<file path="config.mk">
export PLATFORM = asap7
export DESIGN_NAME = incr_adc_decimator
export DESIGN_NICKNAME = d
export VERILOG_FILES = /design/src/rtl/incr_adc_pkg.sv /design/src/rtl/decim_cic2_core.sv /design/src/rtl/incr_adc_decimator.sv
export SDC_FILE = /design/constraint.sdc
export NUM_CORES = 1
export LEC_CHECK = 0
export BUFFER_PORTS_ARGS = -buffer_cell BUFx2_ASAP7_75t_R
export CORE_ASPECT_RATIO = 1.4
export CORE_MARGIN = 2.5
export CORE_UTILIZATION = 45
export CORNER = TC
export CTS_BUF_LIST = BUFx4_ASAP7_75t_R
export CTS_CLUSTER_SIZE = 10
export DETAILED_ROUTE_END_ITERATION = 8
export GPL_ROUTABILITY_DRIVEN = 0
export MAX_ROUTING_LAYER = M5
export PLACE_DENSITY = 0.66
export SYNTH_ARGS = -nofsm -noshare
export SYNTH_HDL_FRONTEND = slang
export SYNTH_SLANG_ARGS = --single-unit
</file>
<file path="constraint.sdc">
# times in ps, capacitances in fF
create_clock -name clk -period 460 [get_ports clk]
set_input_delay 69 -clock clk [delete_from_list [all_inputs] [get_ports clk]]
set_output_delay 69 -clock clk [all_outputs]
set_load 5 [all_outputs]
</file>
<file path="src/rtl/incr_adc_pkg.sv">
// ---------------------------------------------------------------------------
// incr_adc_pkg : shared types and helpers for the incremental-ADC decimator
// Revision     : 1.0
// ---------------------------------------------------------------------------
`default_nettype none

package incr_adc_pkg;

  typedef enum logic [1:0] {
    IDLE  = 2'd0,
    RESET = 2'd1,
    INTEG = 2'd2,
    DONE  = 2'd3
  } state_e;

  localparam int unsigned OSR_LOG2_MIN = 2;

  function automatic int unsigned acc_w(input int unsigned osr_log2_max);
    return 2 * osr_log2_max;
  endfunction

  // Below OSR_LOG2_MIN the second integrator yields too few codes to be useful.
  function automatic int unsigned clamp_osr(input int unsigned osr,
                                            input int unsigned osr_max);
    if (osr < OSR_LOG2_MIN) begin
      return OSR_LOG2_MIN;
    end
    if (osr > osr_max) begin
      return osr_max;
    end
    return osr;
  endfunction

endpackage

`default_nettype wire

</file>
<file path="src/rtl/decim_cic2_core.sv">
// ---------------------------------------------------------------------------
// decim_cic2_core : two cascaded integrators fed by the 1-bit modulator stream
// Revision        : 1.0
// ---------------------------------------------------------------------------
`default_nettype none

module decim_cic2_core #(
  parameter int S1_W  = 11,
  parameter int ACC_W = 20
) (
  input  logic             clk,
  input  logic             rst_n,
  input  logic             clear_i,
  input  logic             en_i,
  input  logic             data_i,
  output logic [S1_W-1:0]  s1_o,
  output logic [ACC_W-1:0] s2_o
);

  logic [S1_W-1:0]  s1_q, s1_d;
  logic [ACC_W-1:0] s2_q, s2_d;

  // s2 accumulates the freshly updated s1, giving weights N..1 on d_1..d_N.
  always_comb begin
    s1_d = s1_q + S1_W'(data_i);
    s2_d = s2_q + ACC_W'(s1_d);
  end

  always_ff @(posedge clk or negedge rst_n) begin
    if (!rst_n) begin
      s1_q <= '0;
      s2_q <= '0;
    end else if (clear_i) begin
      s1_q <= '0;
      s2_q <= '0;
    end else if (en_i) begin
      s1_q <= s1_d;
      s2_q <= s2_d;
    end
  end

  assign s1_o = s1_q;
  assign s2_o = s2_q;

endmodule

`default_nettype wire

</file>
<file path="src/rtl/incr_adc_decimator.sv">
// ---------------------------------------------------------------------------
// incr_adc_decimator : conversion sequencer, scaling and saturation around
//                      a second-order integrator cascade
// Revision           : 1.0
// ---------------------------------------------------------------------------
`default_nettype none

module incr_adc_decimator
  import incr_adc_pkg::*;
#(
  parameter  int OSR_LOG2_MAX = 10,
  parameter  int OUT_W        = 16,
  localparam int ACC_W        = int'(acc_w(OSR_LOG2_MAX)),
  localparam int S1_W         = OSR_LOG2_MAX + 1,
  localparam int OSR_W        = $clog2(OSR_LOG2_MAX + 1),
  localparam int SH_W         = $clog2(ACC_W)
) (
  input  logic             clk,
  input  logic             rst_n,
  input  logic             enable,
  input  logic             mode,
  input  logic             start,
  input  logic [OSR_W-1:0] osr_log2,
  input  logic [SH_W-1:0]  shift,
  input  logic             data_in,
  output logic             int_rst,
  output logic             busy,
  output logic [OUT_W-1:0] data_out,
  output logic             new_data,
  output logic             sat
);

  state_e             state_q;
  logic [OSR_W-1:0]   osr_q;
  logic [SH_W-1:0]    shift_q;
  logic [S1_W-1:0]    count_q;
  logic               int_rst_q;
  logic               busy_q;
  logic [OUT_W-1:0]   data_out_q;
  logic               new_data_q;
  logic               sat_q;

  logic               clear;
  logic               integ_en;
  logic [S1_W-1:0]    s1_unused;
  logic [ACC_W-1:0]   s2;
  logic [S1_W-1:0]    last_count;
  logic               last_sample;
  logic [ACC_W-1:0]   scaled;
  logic [OUT_W-1:0]   result_d;
  logic               sat_d;

  assign clear    = (state_q == RESET);
  assign integ_en = (state_q == INTEG);

  decim_cic2_core #(
    .S1_W  (S1_W),
    .ACC_W (ACC_W)
  ) u_core (
    .clk     (clk),
    .rst_n   (rst_n),
    .clear_i (clear),
    .en_i    (integ_en),
    .data_i  (data_in),
    .s1_o    (s1_unused),
    .s2_o    (s2)
  );

  assign last_count  = (S1_W'(1) << osr_q) - S1_W'(1);
  assign last_sample = (count_q == last_count);
  assign scaled      = s2 >> shift_q;

  generate
    if (ACC_W > OUT_W) begin : g_sat_narrow
      assign sat_d    = |scaled[ACC_W-1:OUT_W];
      assign result_d = sat_d ? {OUT_W{1'b1}} : scaled[OUT_W-1:0];
    end else begin : g_sat_wide
      assign sat_d    = 1'b0;
      assign result_d = OUT_W'(scaled);
    end
  endgenerate

  always_ff @(posedge clk or negedge rst_n) begin
    if (!rst_n) begin
      count_q <= '0;
    end else if (clear) begin
      count_q <= '0;
    end else if (integ_en) begin
      count_q <= count_q + S1_W'(1);
    end
  end

  // Outputs are updated alongside the state so each reflects the next state.
  always_ff @(posedge clk or negedge rst_n) begin
    if (!rst_n) begin
      state_q    <= IDLE;
      osr_q      <= '0;
      shift_q    <= '0;
      int_rst_q  <= 1'b1;
      busy_q     <= 1'b0;
      data_out_q <= '0;
      new_data_q <= 1'b0;
      sat_q      <= 1'b0;
    end else begin
      new_data_q <= 1'b0;
      unique case (state_q)
        IDLE: begin
          if (enable && (start || mode)) begin
            state_q <= RESET;
            busy_q  <= 1'b1;
          end
        end
        RESET: begin
          if (!enable) begin
            state_q <= IDLE;
            busy_q  <= 1'b0;
          end else begin
            state_q   <= INTEG;
            int_rst_q <= 1'b0;
            osr_q     <= OSR_W'(clamp_osr(32'(osr_log2), OSR_LOG2_MAX));
            shift_q   <= shift;
          end
        end
        INTEG: begin
          if (!enable) begin
            state_q   <= IDLE;
            int_rst_q <= 1'b1;
            busy_q    <= 1'b0;
          end else if (last_sample) begin
            state_q   <= DONE;
            int_rst_q <= 1'b1;
          end
        end
        DONE: begin
          if (enable) begin
            data_out_q <= result_d;
            sat_q      <= sat_d;
            new_data_q <= 1'b1;
          end
          if (enable && mode) begin
            state_q <= RESET;
          end else begin
            state_q <= IDLE;
            busy_q  <= 1'b0;
          end
        end
        default: begin
          state_q   <= IDLE;
          int_rst_q <= 1'b1;
          busy_q    <= 1'b0;
        end
      endcase
    end
  end

  assign int_rst  = int_rst_q;
  assign busy     = busy_q;
  assign data_out = data_out_q;
  assign new_data = new_data_q;
  assign sat      = sat_q;

endmodule

`default_nettype wire

</file>
# [Word-level counts from Yosys, hierarchy flattened]
# Cells that the tools add are included.
[totals] output_inout_bits=20 regBits=73 inputBits=15
[op_classes] n_eq_ne=9 shift=2 order_cmp=2 muxes=34 n_addsub=4 n_reduce_logical=12
[op_table] op="$mux 11" count=4
[op_table] op="$mux 20" count=2
[op_table] op="$add 20x11->20" count=1
[op_table] op="$shr 20x5->20" count=1
[op_table] op="$mux 1" count=16
[op_table] op="$mux 16" count=1
[op_table] op="$mux 4" count=3
[op_table] op="$add 11x1->11" count=1
[op_table] op="$add 11x1->11 const B" count=1
[op_table] op="$eq 11x11->1" count=1
[op_table] op="$shl 1x4->11 const A" count=1
[op_table] op="$sub 11x2->11 const B" count=1
[op_table] op="$mux 2" count=5
[op_table] op="$ne 2x2->1 const B" count=4
[op_table] op="$pmux 2 s4" count=1
[op_table] op="$reduce_and 2->1" count=3
[op_table] op="$reduce_and 3->1" count=2
[op_table] op="$eq 2x2->1 const B" count=2
[op_table] op="$gt 4x4->1 const B" count=1
[op_table] op="$lt 4x2->1 const B" count=1
[op_table] op="$reduce_or 4->1" count=1
[op_table] op="$ne 3x2->1 const B" count=1
[op_table] op="$pmux 1 s3" count=1
[op_table] op="$eq 2x1->1 const B" count=1
[op_table] op="6 further kinds" count=7

# [Depth between registers and ports, before layout]
# Gate-level depths: netlist (run 1).
[depth] ltp_word=9 ltp_mapped=16 ltp_nobuf=15

# [By module]
# Synthesis (run 1) repeated with hierarchy kept, for this count alone.
[unflattened] cells_unflattened=701 hier_area_um2=88.019
[by_module_without_submodules] mod="incr_adc_decimator" n_inst=1 seq_area_each_um2=15.921 area_each_um2=50.607 cells_each=418
[by_module_without_submodules] mod="decim_cic2_core" n_inst=1 seq_area_each_um2=11.751 area_each_um2=37.412 cells_each=283

# [Worst setup path before layout (run 1)]
# Ideal clock, no wire load.
[synth_timing] kind="input port to flip-flop" start="input data_in" end="register u_core.s2_q[12] (netlist: u_core.s2_o[12])" setup_slack_ps=-58.5 arrival_ps=491.8 path_stages=15 required_time_ps=433.3 path_buffers=2 setup_ps=26.7 cell_sequence="BUFx3 > INVx1 > OA21x2 > AO21x1 > FAx1 > INVx1 > AO32x1 > OA222x2 > OR3x1 > OA31x2 > AO31x2 > OA21x2 > BUFx2 > OR4x1 > NAND3x1"
[synth_via] elab_chain_len=4
[synth_lines] item="start, declared" line="incr_adc_decimator.sv:25" rtl="input logic data_in,"
[synth_lines] item="$add 11x1->11" line="decim_cic2_core.sv:25" rtl="s1_d = s1_q + S1_W'(data_i);"
[synth_lines] item="$add 20x11->20" line="decim_cic2_core.sv:26" rtl="s2_d = s2_q + ACC_W'(s1_d);"
[synth_lines] item="$mux 20" line="decim_cic2_core.sv:36" rtl="end else if (en_i) begin"
[synth_lines] item="$mux 20" line="decim_cic2_core.sv:33" rtl="end else if (clear_i) begin"
[synth_lines] item="end signal, assigned" line="decim_cic2_core.sv:32" rtl="s2_q <= '0;"
[synth_lines] item="end signal, assigned" line="decim_cic2_core.sv:35" rtl="s2_q <= '0;"
[synth_lines] item="end signal, assigned" line="decim_cic2_core.sv:38" rtl="s2_q <= s2_d;"
[synth_lines] item="end, declared" line="decim_cic2_core.sv:21" rtl="logic [ACC_W-1:0] s2_q, s2_d;"
# No other way between the ends. The select of a mux whose other input is x is not followed.
# A chain may end at the register's enable or synchronous reset.

# [Worst setup path after layout (run 1)]
[layout_timing] start="register u_core.s1_q[0] (netlist: u_core.s1_o[0])" end="register u_core.s2_q[10] (netlist: u_core.s2_o[10])"
[layout_via] elab_chain_len=4
[layout_lines] item="start, declared" line="decim_cic2_core.sv:20" rtl="logic [S1_W-1:0] s1_q, s1_d;"
[layout_lines] item="start signal, assigned" line="decim_cic2_core.sv:31" rtl="s1_q <= '0;"
[layout_lines] item="start signal, assigned" line="decim_cic2_core.sv:34" rtl="s1_q <= '0;"
[layout_lines] item="start signal, assigned" line="decim_cic2_core.sv:37" rtl="s1_q <= s1_d;"
[layout_lines] item="$add 11x1->11" line="decim_cic2_core.sv:25"
[layout_lines] item="$add 20x11->20" line="decim_cic2_core.sv:26"
[layout_lines] item="$mux 20" line="decim_cic2_core.sv:36"
[layout_lines] item="$mux 20" line="decim_cic2_core.sv:33"
# No other way between the ends. The select of a mux whose other input is x is not followed.

==> run metrics, run 1 <==
CP cell instances OA21x2 > AO21x2 > FAx1 > INVx1 > AO32x1 > OA222x2 > OR3x1 > OA31x2 > AO31x2 > OA21x2 > XNOR2x2 > AO221x1; placed cells 931; final hold viol count 0; max-slew violations 0; CTS max path bufs 2; Final WS setup -6.68 ps; clk sinks 73; H-tree Lvls 3; GRT busiest layer M3; vias per cell 7.12; top_reg_cell synth DFFASRHQNx1; register area 27.7 sq um; largest net degree at the start of global routing 31; failing checks setup timing; grt M3 use 14.6%; GRT Total Usage 8.12%; crit path launch type flop; Synth area leaders DFFASRHQNx1, AO21x1, OA21x2; CP delay by family, top compound AO/OA/AOI/OAI gates; Clock transition at path regs 26 ps; post_cts resized 0; final non-filler cell total 950; Syn Area/Cell 0.124 sq um; Stages on worst setup path 12; crit path max fanout 7; Hold Slack 22.2 ps; post-synthesis sequential area ratio 31.3%; worst setup path end u_core.s2_o[10]$_DFFE_PN0P_; leakage power 79.2 nW; number of iterations in the first detailed-routing pass 4; worst-skew pair later-pin latency 65 ps; Rel. slew slack 53.6%; Die Width 16.8 um; HP Class in -> async; vias in the first global route 6375; total CTS buffers 9; Finished Cell Area 99.2 sq um; r2r startpoint u_core.s1_o[0]$_DFFE_PN0P_; Area growth, synth to finish 12.3%; routed len/inst 1.98 um; post-synth top area cell DFFASRHQNx1; r2r endpoint u_core.s2_o[10]$_DFFE_PN0P_; PwrDens 8870 nW/um^2; status complete, but fails checks; top cell types by occurrence after synthesis AO21x1, INVx1, DFFASRHQNx1; top-area cell type share of the netlist area 31.3%; CP dominant cell by count OA21x2; die height 21.6 um; GR Util M2 12.6%; Worst Tran Pin Value 149 ps; grt total ovfl 0; DP Wirelength 1.47 mm; CP Launch Point u_core.s1_o[0]$_DFFE_PN0P_; initial DRC count 142; first-pass GRT wire length 3.03 mm; Clk Tree Root Cell BUFx4; skew final 4.96 ps; Setup CP Type reg -> reg; CP endpoint kind flop; Final Setup Violations 5; Power, Total 879 uW; Starting Density 46.3%; Final Net Count 842; area of the mapped netlist 88.3 sq um; Min Clock Period, post-route 467 ps; Post-DP Area 97.4 sq um; Post-synth ARST share 100%; number of max-cap violations 0; YS warnings 1; I/O Pins 35; fmax 2.14 GHz; Peak VDD IR 0.00245 V; crit path DAT 515 ps; Fillers 1042; row cnt 60; critical path's slowest cell DFFASRHQNx1; Yosys reg bits 73; Max stage delay on crit path 78 ps; # DRC 0; CTS hold repair buffers 0; fraction of layout cells with a size suffix above 1 33.6%; vias post-DR 6767; number of distinct library cells after synthesis 40; register-to-register setup slack -7 ps; post-route antenna net violation count 0; CP required 508 ps; Multi-input gate area 53.6 sq um; core box area 191 sq um; part of the cycle the worst path needs 101%; Antenna diodes 0; M4 Resource Use GR 1.23%; most instantiated library cell after synthesis AO21x1; Routed WL 1.88 mm; RSZ-0062 raised after global routing true; IO Port Bufs 34; CTS tree done; reg2reg path depth 12; die area 363 sq um; Critical path buffers and inverters 1; Gate Count Post-Synth 713
## what timing repair did
action,CTS,global route
endpoints found under the setup margin,11,13
endpoints found under the hold margin,0,0
setup buffers,3,0
pin swaps,4,6
## state kept, by name (all words and copies together) (netlist names)
signal	flops
count_q	11
sat	1
osr_q	4
shift_q	5
busy	1
data_out	16
state_q	2
u_core.s1_o	11
int_rst	1
u_core.s2_o	20
new_data	1
## power by group
| group | switching (mW) | internal [mW] |
|---|---|---|
| clock network | 0.0757 | 0.0423 |
| registers | 0.0478 | 0.202 |
| logic | 0.270 | 0.241 |
## logic make-up after synthesis
group | after synthesis | share of synthesized area (%)
XOR/XNOR | 25 | 4.56
adder cells (fa/ha/maj) | 4 | 0.759
buffers and inverters | 129 | 8.05
AO/OA/AOI/OAI | 255 | 31.9
other | 1 | 0.0495
AND/OR/NAND/NOR | 226 | 23.3
flip-flops | 73 | 31.3
## worst reg2reg max path: cells and delay by family (launching register included)
family	cells	stage delay [ps]
AOI/OAI and AO/OA	8	254
buffers and inverters	1	25
and+or+nand+nor	1	38
xor gates and xnor gates	1	32
adders and majority gates	1	23
DFF	1	78
## per-layer routing
layer / part of all wire [%] / up-vias / wire length [um]
M1: - / 2665 / -
M2: 36 / 3827 / 685
M3: 56 / 242 / 1060
M4: 5.4 / 33 / 102
M5: 2.0 / 0 / 38
M6: 0 / 0 / 0
M7: 0 / - / 0
## area by class of cell
cell class / count / area share (%)
Timing Repair Buffer: 75 / 6.11
Sequential cell: 73 / 27.9
Clock inverter: 7 / 0.588
Tie cell: 73 / 3.22
Tap cell: 120 / 3.53
Multi-Input combinational cell: 510 / 54.0
Clock buffer: 9 / 0.926
Inverter: 83 / 3.72
## metrics by stage
step                TNS, ps  util (%)  setup slack, ps
floorplan             -26.8         -            -11.6
detailed placement     -303      51.1            -34.3
global route           -159      52.0            -19.3
global placement       -172      51.1            -23.3
finish                -17.2      52.0            -6.68
CTS                   -19.4      52.0            -7.45
## worst min path at each step
stage / end / slack (ps) / depth (start not counted)
CTS: data_out[14]$_DFFE_PN0P_ / 24 / 1
detailed placement: data_out[3]$_DFFE_PN0P_ / 58 / 1
floorplan: int_rst$_DFFE_PN1P_ / 42 / 0
global route: data_out[4]$_DFFE_PN0P_ / 25 / 1
finish: data_out[4]$_DFFE_PN0P_ / 22 / 1
global placement: data_out[3]$_DFFE_PN0P_ / 58 / 1
## cells in the final DEF, fill, tap and decap left out, types with 16 or more instances in the layout
cell,n
AO21x1,89
INVx1,82
DFFASRHQNx1,73
TIEHIx1,73
OA21x2,55
NAND2x1,51
AND2x2,48
BUFx3,41
AND3x1,36
BUFx2,34
OA211x2,28
OR3x1,26
XNOR2x2,22
AO32x1,17
NOR2x1,16
(Power assumes the default switching activity.)
==> inputs of run 2 (changes only) <==
--- a/config.mk
+++ b/config.mk
@@ -15,7 +15,6 @@
 export DETAILED_ROUTE_END_ITERATION = 8
 export GPL_ROUTABILITY_DRIVEN = 0
 export MAX_ROUTING_LAYER = M5
-export PLACE_DENSITY = 0.66
 export SYNTH_ARGS = -nofsm -noshare
 export SYNTH_HDL_FRONTEND = slang
 export SYNTH_SLANG_ARGS = --single-unit
==> constraint.sdc (replaced) <==
# times in ps, capacitances in fF
create_clock -name clk -period 430 [get_ports clk]
set_input_delay 64.5 -clock clk [delete_from_list [all_inputs] [get_ports clk]]
set_output_delay 64.5 -clock clk [all_outputs]
set_load 5 [all_outputs]
==> run metrics, run 2 (synthesized netlist as in run 1, its figures left out) <==
Clock transition at path regs 25 ps (about the same); vias post-DR 6879 (+1.7%); number of max-cap violations 0 (unchanged); Starting Density 46.3% (unchanged); failing checks setup timing; Clk Tree Root Cell BUFx4; Setup CP Type reg -> reg; RSZ-0062 raised after global routing true; grt M3 use 16.0% (+1.3 points); Min Clock Period, post-route 460 ps (-6.74 ps); clk sinks 73 (unchanged); most frequent cells in the layout AO21x1, INVx1, DFFASRHQNx1, TIEHIx1, BUFx3; CP cell instances XNOR2x2 > NAND2x1 > FAx1 > INVx1 > AO32x1 > OA222x2 > OR3x1 > OA31x2 > AO31x2 > OA21x2 > BUFx3 > OA31x2 > AO21x1; grt total ovfl 0 (unchanged); core box area 191 sq um (unchanged); IO Port Bufs 34 (unchanged); Final WS setup -29.9 ps (-23.3 ps); status complete, but fails checks; die area 363 sq um (unchanged); register area 27.7 sq um (unchanged); Antenna diodes 0 (unchanged); routed len/inst 2.09 um (+5.2%); GRT Total Usage 8.76% (+0.64 points); crit path launch type flop; CTS tree done; Rel. slew slack 52.4% (-1.1 points); Max stage delay on crit path 75 ps (-3 ps); I/O Pins 35 (unchanged); pre-CTS WS -46.8 ps (-12.6 ps); leakage power 83.0 nW (+4.7%); vias per cell 7.10 (-0.34%); GRT busiest layer M3; Finished Cell Area 101 sq um (+1.8%); Worst Tran Pin Value 152 ps (+3.67 ps); # DRC 0 (unchanged); Die Width 16.8 um (unchanged); commonest non-fill, non-tap cell in the layout AO21x1; Final Setup Violations 14 (+9); worst-skew pair later-pin latency 66 ps (about the same); max reg flops 20 (unchanged); DP Wirelength 1.59 mm (+8.2%); vias in the first global route 6505 (+2.0%); final hold viol count 0 (unchanged); CTS hold repair buffers 0 (unchanged); crit path DAT 507 ps (-7 ps); Multi-input gate area 53.6 sq um (unchanged); M4 Resource Use GR 1.49% (+0.26 points); fmax 2.17 GHz (+1.5%); die height 21.6 um (unchanged); number of iterations in the first detailed-routing pass 4 (unchanged); CTS max path bufs 2 (unchanged); fraction of layout cells with a size suffix above 1 35.1% (+1.5 points); reg2reg path depth 13 (+1); Routed WL 2.02 mm (+7.3%); Final Net Count 861 (+2.3%); PwrDens 9470 nW/um^2 (+6.8%); first-pass GRT wire length 3.21 mm (+5.8%); final non-filler cell total 969 (+2.0%); Fillers 1072 (+2.9%); crit path max fanout 6 (-1); skew final 4.61 ps (-0.352 ps); setup TNS -297 ps (-280 ps); Area growth, synth to finish 14.3%; Peak VDD IR 0.00263 V (+7.3%); part of the cycle the worst path needs 107% (+5.5 points); HP Class in -> async; row cnt 60 (unchanged); critical path's slowest cell DFFASRHQNx1; CP dominant cell by count OA31x2; CP required 478 ps (-31 ps); largest net degree at the start of global routing 45 (+45%); initial DRC count 208 (+46%); Core Util, Final 53.0% (+0.94 points); H-tree Lvls 3 (unchanged); GR Util M2 13.1% (+0.53 points); max-slew violations 0 (unchanged); CP endpoint kind flop; post-route antenna net violation count 0 (unchanged); total CTS buffers 9 (unchanged); Post-DP Area 99.3 sq um (+1.9%); placed cells 950 (+2.0%)
==> run 2: changes by cell type in the layout (fill, tap and decap cells not counted) <==
cell    change
BUFx3      +17
INVx6       -2
BUFx10      +1
BUFx4       +1
BUFx6f      +1
INVx3       +1
INVx4       -1
INVx5       +1
==> run 2: worst max-delay path: cells and delay by family, from the launching register on <==
family	cells	cell delay [ps]
buffers and inverters	2	49
AO/OA/AOI/OAI	7	210
flip-flops	1	75
AND/OR/NAND/NOR	2	41
XOR/XNOR	1	44
adder cells (fa/ha/maj)	1	22
==> run 2: repair_timing <==
action                                  in CTS  in global routing
endpoints found under the hold margin        0                  0
pin swaps                                    6                  6
gates resized for setup                      0                  0
setup buffers                                1                  2
endpoints found under the setup margin      14                 14
==> run 2: layout make-up <==
class / instances / share of cell area, %
well taps: 120 / 3.47
multi-input cells: 510 / 53.0
flip-flops and latches: 73 / 27.4
inverters: 83 / 3.65
clock inverters: 6 / 0.433
tie cells: 73 / 3.16
clock buffers: 10 / 1.01
repair buffers: 94 / 7.83
==> run 2: final timing paths <==
| kind | slack, ps | from | endpoint |
|---|---|---|---|
| worst max-delay path | -30 | u_core.s1_o[0]$_DFFE_PN0P_ | u_core.s2_o[18]$_DFFE_PN0P_ |
| worst min-delay path | 16 | rst_n | sat$_DFFE_PN0P_ |
| worst max register to register | -30 | u_core.s1_o[0]$_DFFE_PN0P_ | u_core.s2_o[18]$_DFFE_PN0P_ |
| worst min register to register | 57 | data_out[3]$_DFFE_PN0P_ | data_out[3]$_DFFE_PN0P_ |
| max in group asynchronous | 316 | rst_n | u_core.s2_o[3]$_DFFE_PN0P_ |
| min in group clk | 26 | enable | busy$_DFFE_PN0P_ |
==> run 2: metal layers <==
layer	wire length [um]	share of wire (%)
M2	718	36
M7	0	0
M6	0	0
M3	1150	57
M5	42	2.1
M4	112	5.5
==> run 2: power by group <==
part,total (mW),leakage (nW),internal (mW),switching (mW)
combinational,0.568,70.0,0.270,0.298
sequential,0.264,11.3,0.217,0.0477
clock,0.124,1.65,0.0472,0.0768
total,0.957,83.0,0.534,0.422
==> run 2: through the flow <==
stage | power, mW | hold WS [ps]
finish | 0.957 | 15.9
global route | 0.997 | 17.3
CTS | 0.962 | 19.0
detailed placement | 0.838 | 58.3
global placement | 0.834 | 57.9
floorplan | 0.737 | 37.8
==> inputs of run 3 (changes only) <==
--- a/config.mk
+++ b/config.mk
@@ -15,6 +15,7 @@
 export DETAILED_ROUTE_END_ITERATION = 8
 export GPL_ROUTABILITY_DRIVEN = 0
 export MAX_ROUTING_LAYER = M5
+export REMOVE_ABC_BUFFERS = 1
 export SYNTH_ARGS = -nofsm -noshare
 export SYNTH_HDL_FRONTEND = slang
 export SYNTH_SLANG_ARGS = --single-unit
==> run metrics, run 3 (synthesized netlist as in run 1, its figures left out) <==
CTS hold repair buffers 0 (unchanged); die height 21.6 um (unchanged); Core Util, Final 53.3% (+0.38 points); max-slew violations 0 (unchanged); crit path launch type flop; setup TNS -435 ps (-138 ps); CP required 477 ps (about the same); row cnt 60 (unchanged); Starting Density 46.3% (unchanged); Final Net Count 867 (+0.70%); Final Setup Violations 14 (unchanged); commonest non-fill, non-tap cell in the layout AO21x1; failing checks setup timing; vias post-DR 6951 (+1.0%); crit path max fanout 5 (-1); worst-skew pair later-pin latency 66 ps (about the same); Post-DP Area 99.3 sq um (unchanged); Rel. slew slack 40.2% (-12 points); GRT Total Usage 8.42% (-0.34 points); Area growth, synth to finish 15.1%; RSZ-0062 raised after global routing true; Clk Tree Root Cell BUFx4; placed cells 950 (unchanged); Min Clock Period, post-route 473 ps (+13.2 ps); CTS max path bufs 2 (unchanged); Setup CP Type reg -> reg; skew final 5.21 ps (+0.599 ps); vias in the first global route 6414 (-1.4%); post-route antenna net violation count 0 (unchanged); first-pass GRT wire length 3.12 mm (-2.6%); number of iterations in the first detailed-routing pass 3 (-1); die area 363 sq um (unchanged); Power, Total 953 uW (-0.37%); leakage power 85.1 nW (+2.6%); # DRC 0 (unchanged); core box area 191 sq um (unchanged); Antenna diodes 0 (unchanged); clk sinks 73 (unchanged); Routed WL 1.96 mm (-3.2%); Worst Tran Pin Value 191 ps (+39.1 ps); HP Class in -> async; part of the cycle the worst path needs 110% (+3.1 points); crit path DAT 520 ps (+13 ps); Die Width 16.8 um (unchanged); max reg flops 20 (unchanged); vias per cell 7.13 (+0.42%); Peak VDD IR 0.00215 V (-18%); status complete, but fails checks; number of max-cap violations 0 (unchanged); largest net degree at the start of global routing 39 (-13%); final hold viol count 0 (unchanged); Final WS setup -43.2 ps (-13.2 ps); PwrDens 9370 nW/um^2 (-1.1%); CTS tree done; H-tree Lvls 3 (unchanged); Finished Cell Area 102 sq um (+0.72%); Clock transition at path regs 27 ps (+2 ps); initial DRC count 166 (-20%); fraction of layout cells with a size suffix above 1 35.4% (+0.34 points); IO Port Bufs 34 (unchanged); CP endpoint kind flop; total CTS buffers 9 (unchanged); fmax 2.11 GHz (-2.8%); DP Wirelength 1.53 mm (-4.2%); routed len/inst 2.01 um (-3.8%); most frequent cells in the layout AO21x1, INVx1, DFFASRHQNx1, TIEHIx1, BUFx3; final non-filler cell total 975 (+0.62%); grt total ovfl 0 (unchanged); I/O Pins 35 (unchanged)
-- run 3: critical path: stages (launching register included) --
cell	delay [ps]
DFFASRHQNx1	79
OA21x2	34
AO21x2	29
FAx1	21
INVx1	24
AO32x1	38
OA222x2	32
OR3x1	37
OA31x2	30
AO31x2	25
BUFx6f	19
OR4x1	44
AOI211x1	19
AO21x1	20
-- run 3: worst paths after layout --
| kind | from | end | slack, ps | cells after the start |
|---|---|---|---|---|
| min in group clk | enable | busy$_DFFE_PN0P_ | 26 | 2 |
| worst min-delay path | rst_n | count_q[8]$_DFFE_PN0P_ | 21 | 1 |
| max in group asynchronous | rst_n | count_q[3]$_DFFE_PN0P_ | 283 | 2 |
| worst max register to register | u_core.s1_o[0]$_DFFE_PN0P_ | u_core.s2_o[16]$_DFFE_PN0P_ | -43 | 13 |
| worst max-delay path | u_core.s1_o[0]$_DFFE_PN0P_ | u_core.s2_o[16]$_DFFE_PN0P_ | -43 | 13 |
| worst min register to register | data_out[3]$_DFFE_PN0P_ | data_out[3]$_DFFE_PN0P_ | 57 | 1 |
-- run 3: metrics by stage --
step	setup slack, ps	hold slack (ps)
2_1_floorplan	-54.9	37.8
3_3_place_gp	-55.1	57.6
3_5_place_dp	-60.1	58.1
4_1_cts	-48.1	23.3
5_1_grt	-60.8	21.0
6_report	-43.2	20.9
-- run 3: metal layers --
metal / global-route usage, % / up-vias / wire, um
M4: 1.08 / 31 / 95
M6: - / 0 / 0
M2: 13.8 / 3965 / 732
M1: - / 2715 / -
M7: - / - / 0
M3: 14.6 / 240 / 1090
M5: 1.45 / 0 / 40
-- run 3: timing repair --
action / 4_1_cts / 5_1_grt
pin swaps: 20 / 10
hold endpoints to repair: 0 / 0
setup buffers: 3 / 6
setup endpoints to repair: 14 / 15
gates resized for setup: 5 / 0
-- run 3: report_power, final --
group / switching [mW] / internal, mW / total [mW]
sequential: 0.0456 / 0.217 / 0.262
clock: 0.0801 / 0.0486 / 0.129
combinational: 0.296 / 0.266 / 0.562
-- run 3: area by class of cell --
| cell class | instances | area [sq um] |
|---|---|---|
| clock inverters | 6 | 0.525 |
| fillers | 1075 | 89.0 |
| inverters | 83 | 3.63 |
| multi-input cells | 510 | 53.6 |
| repair buffers | 100 | 8.60 |
| clock buffers | 10 | 1.02 |
| flip-flops and latches | 73 | 27.7 |
| well taps | 120 | 3.50 |
| tie cells | 73 | 3.19 |
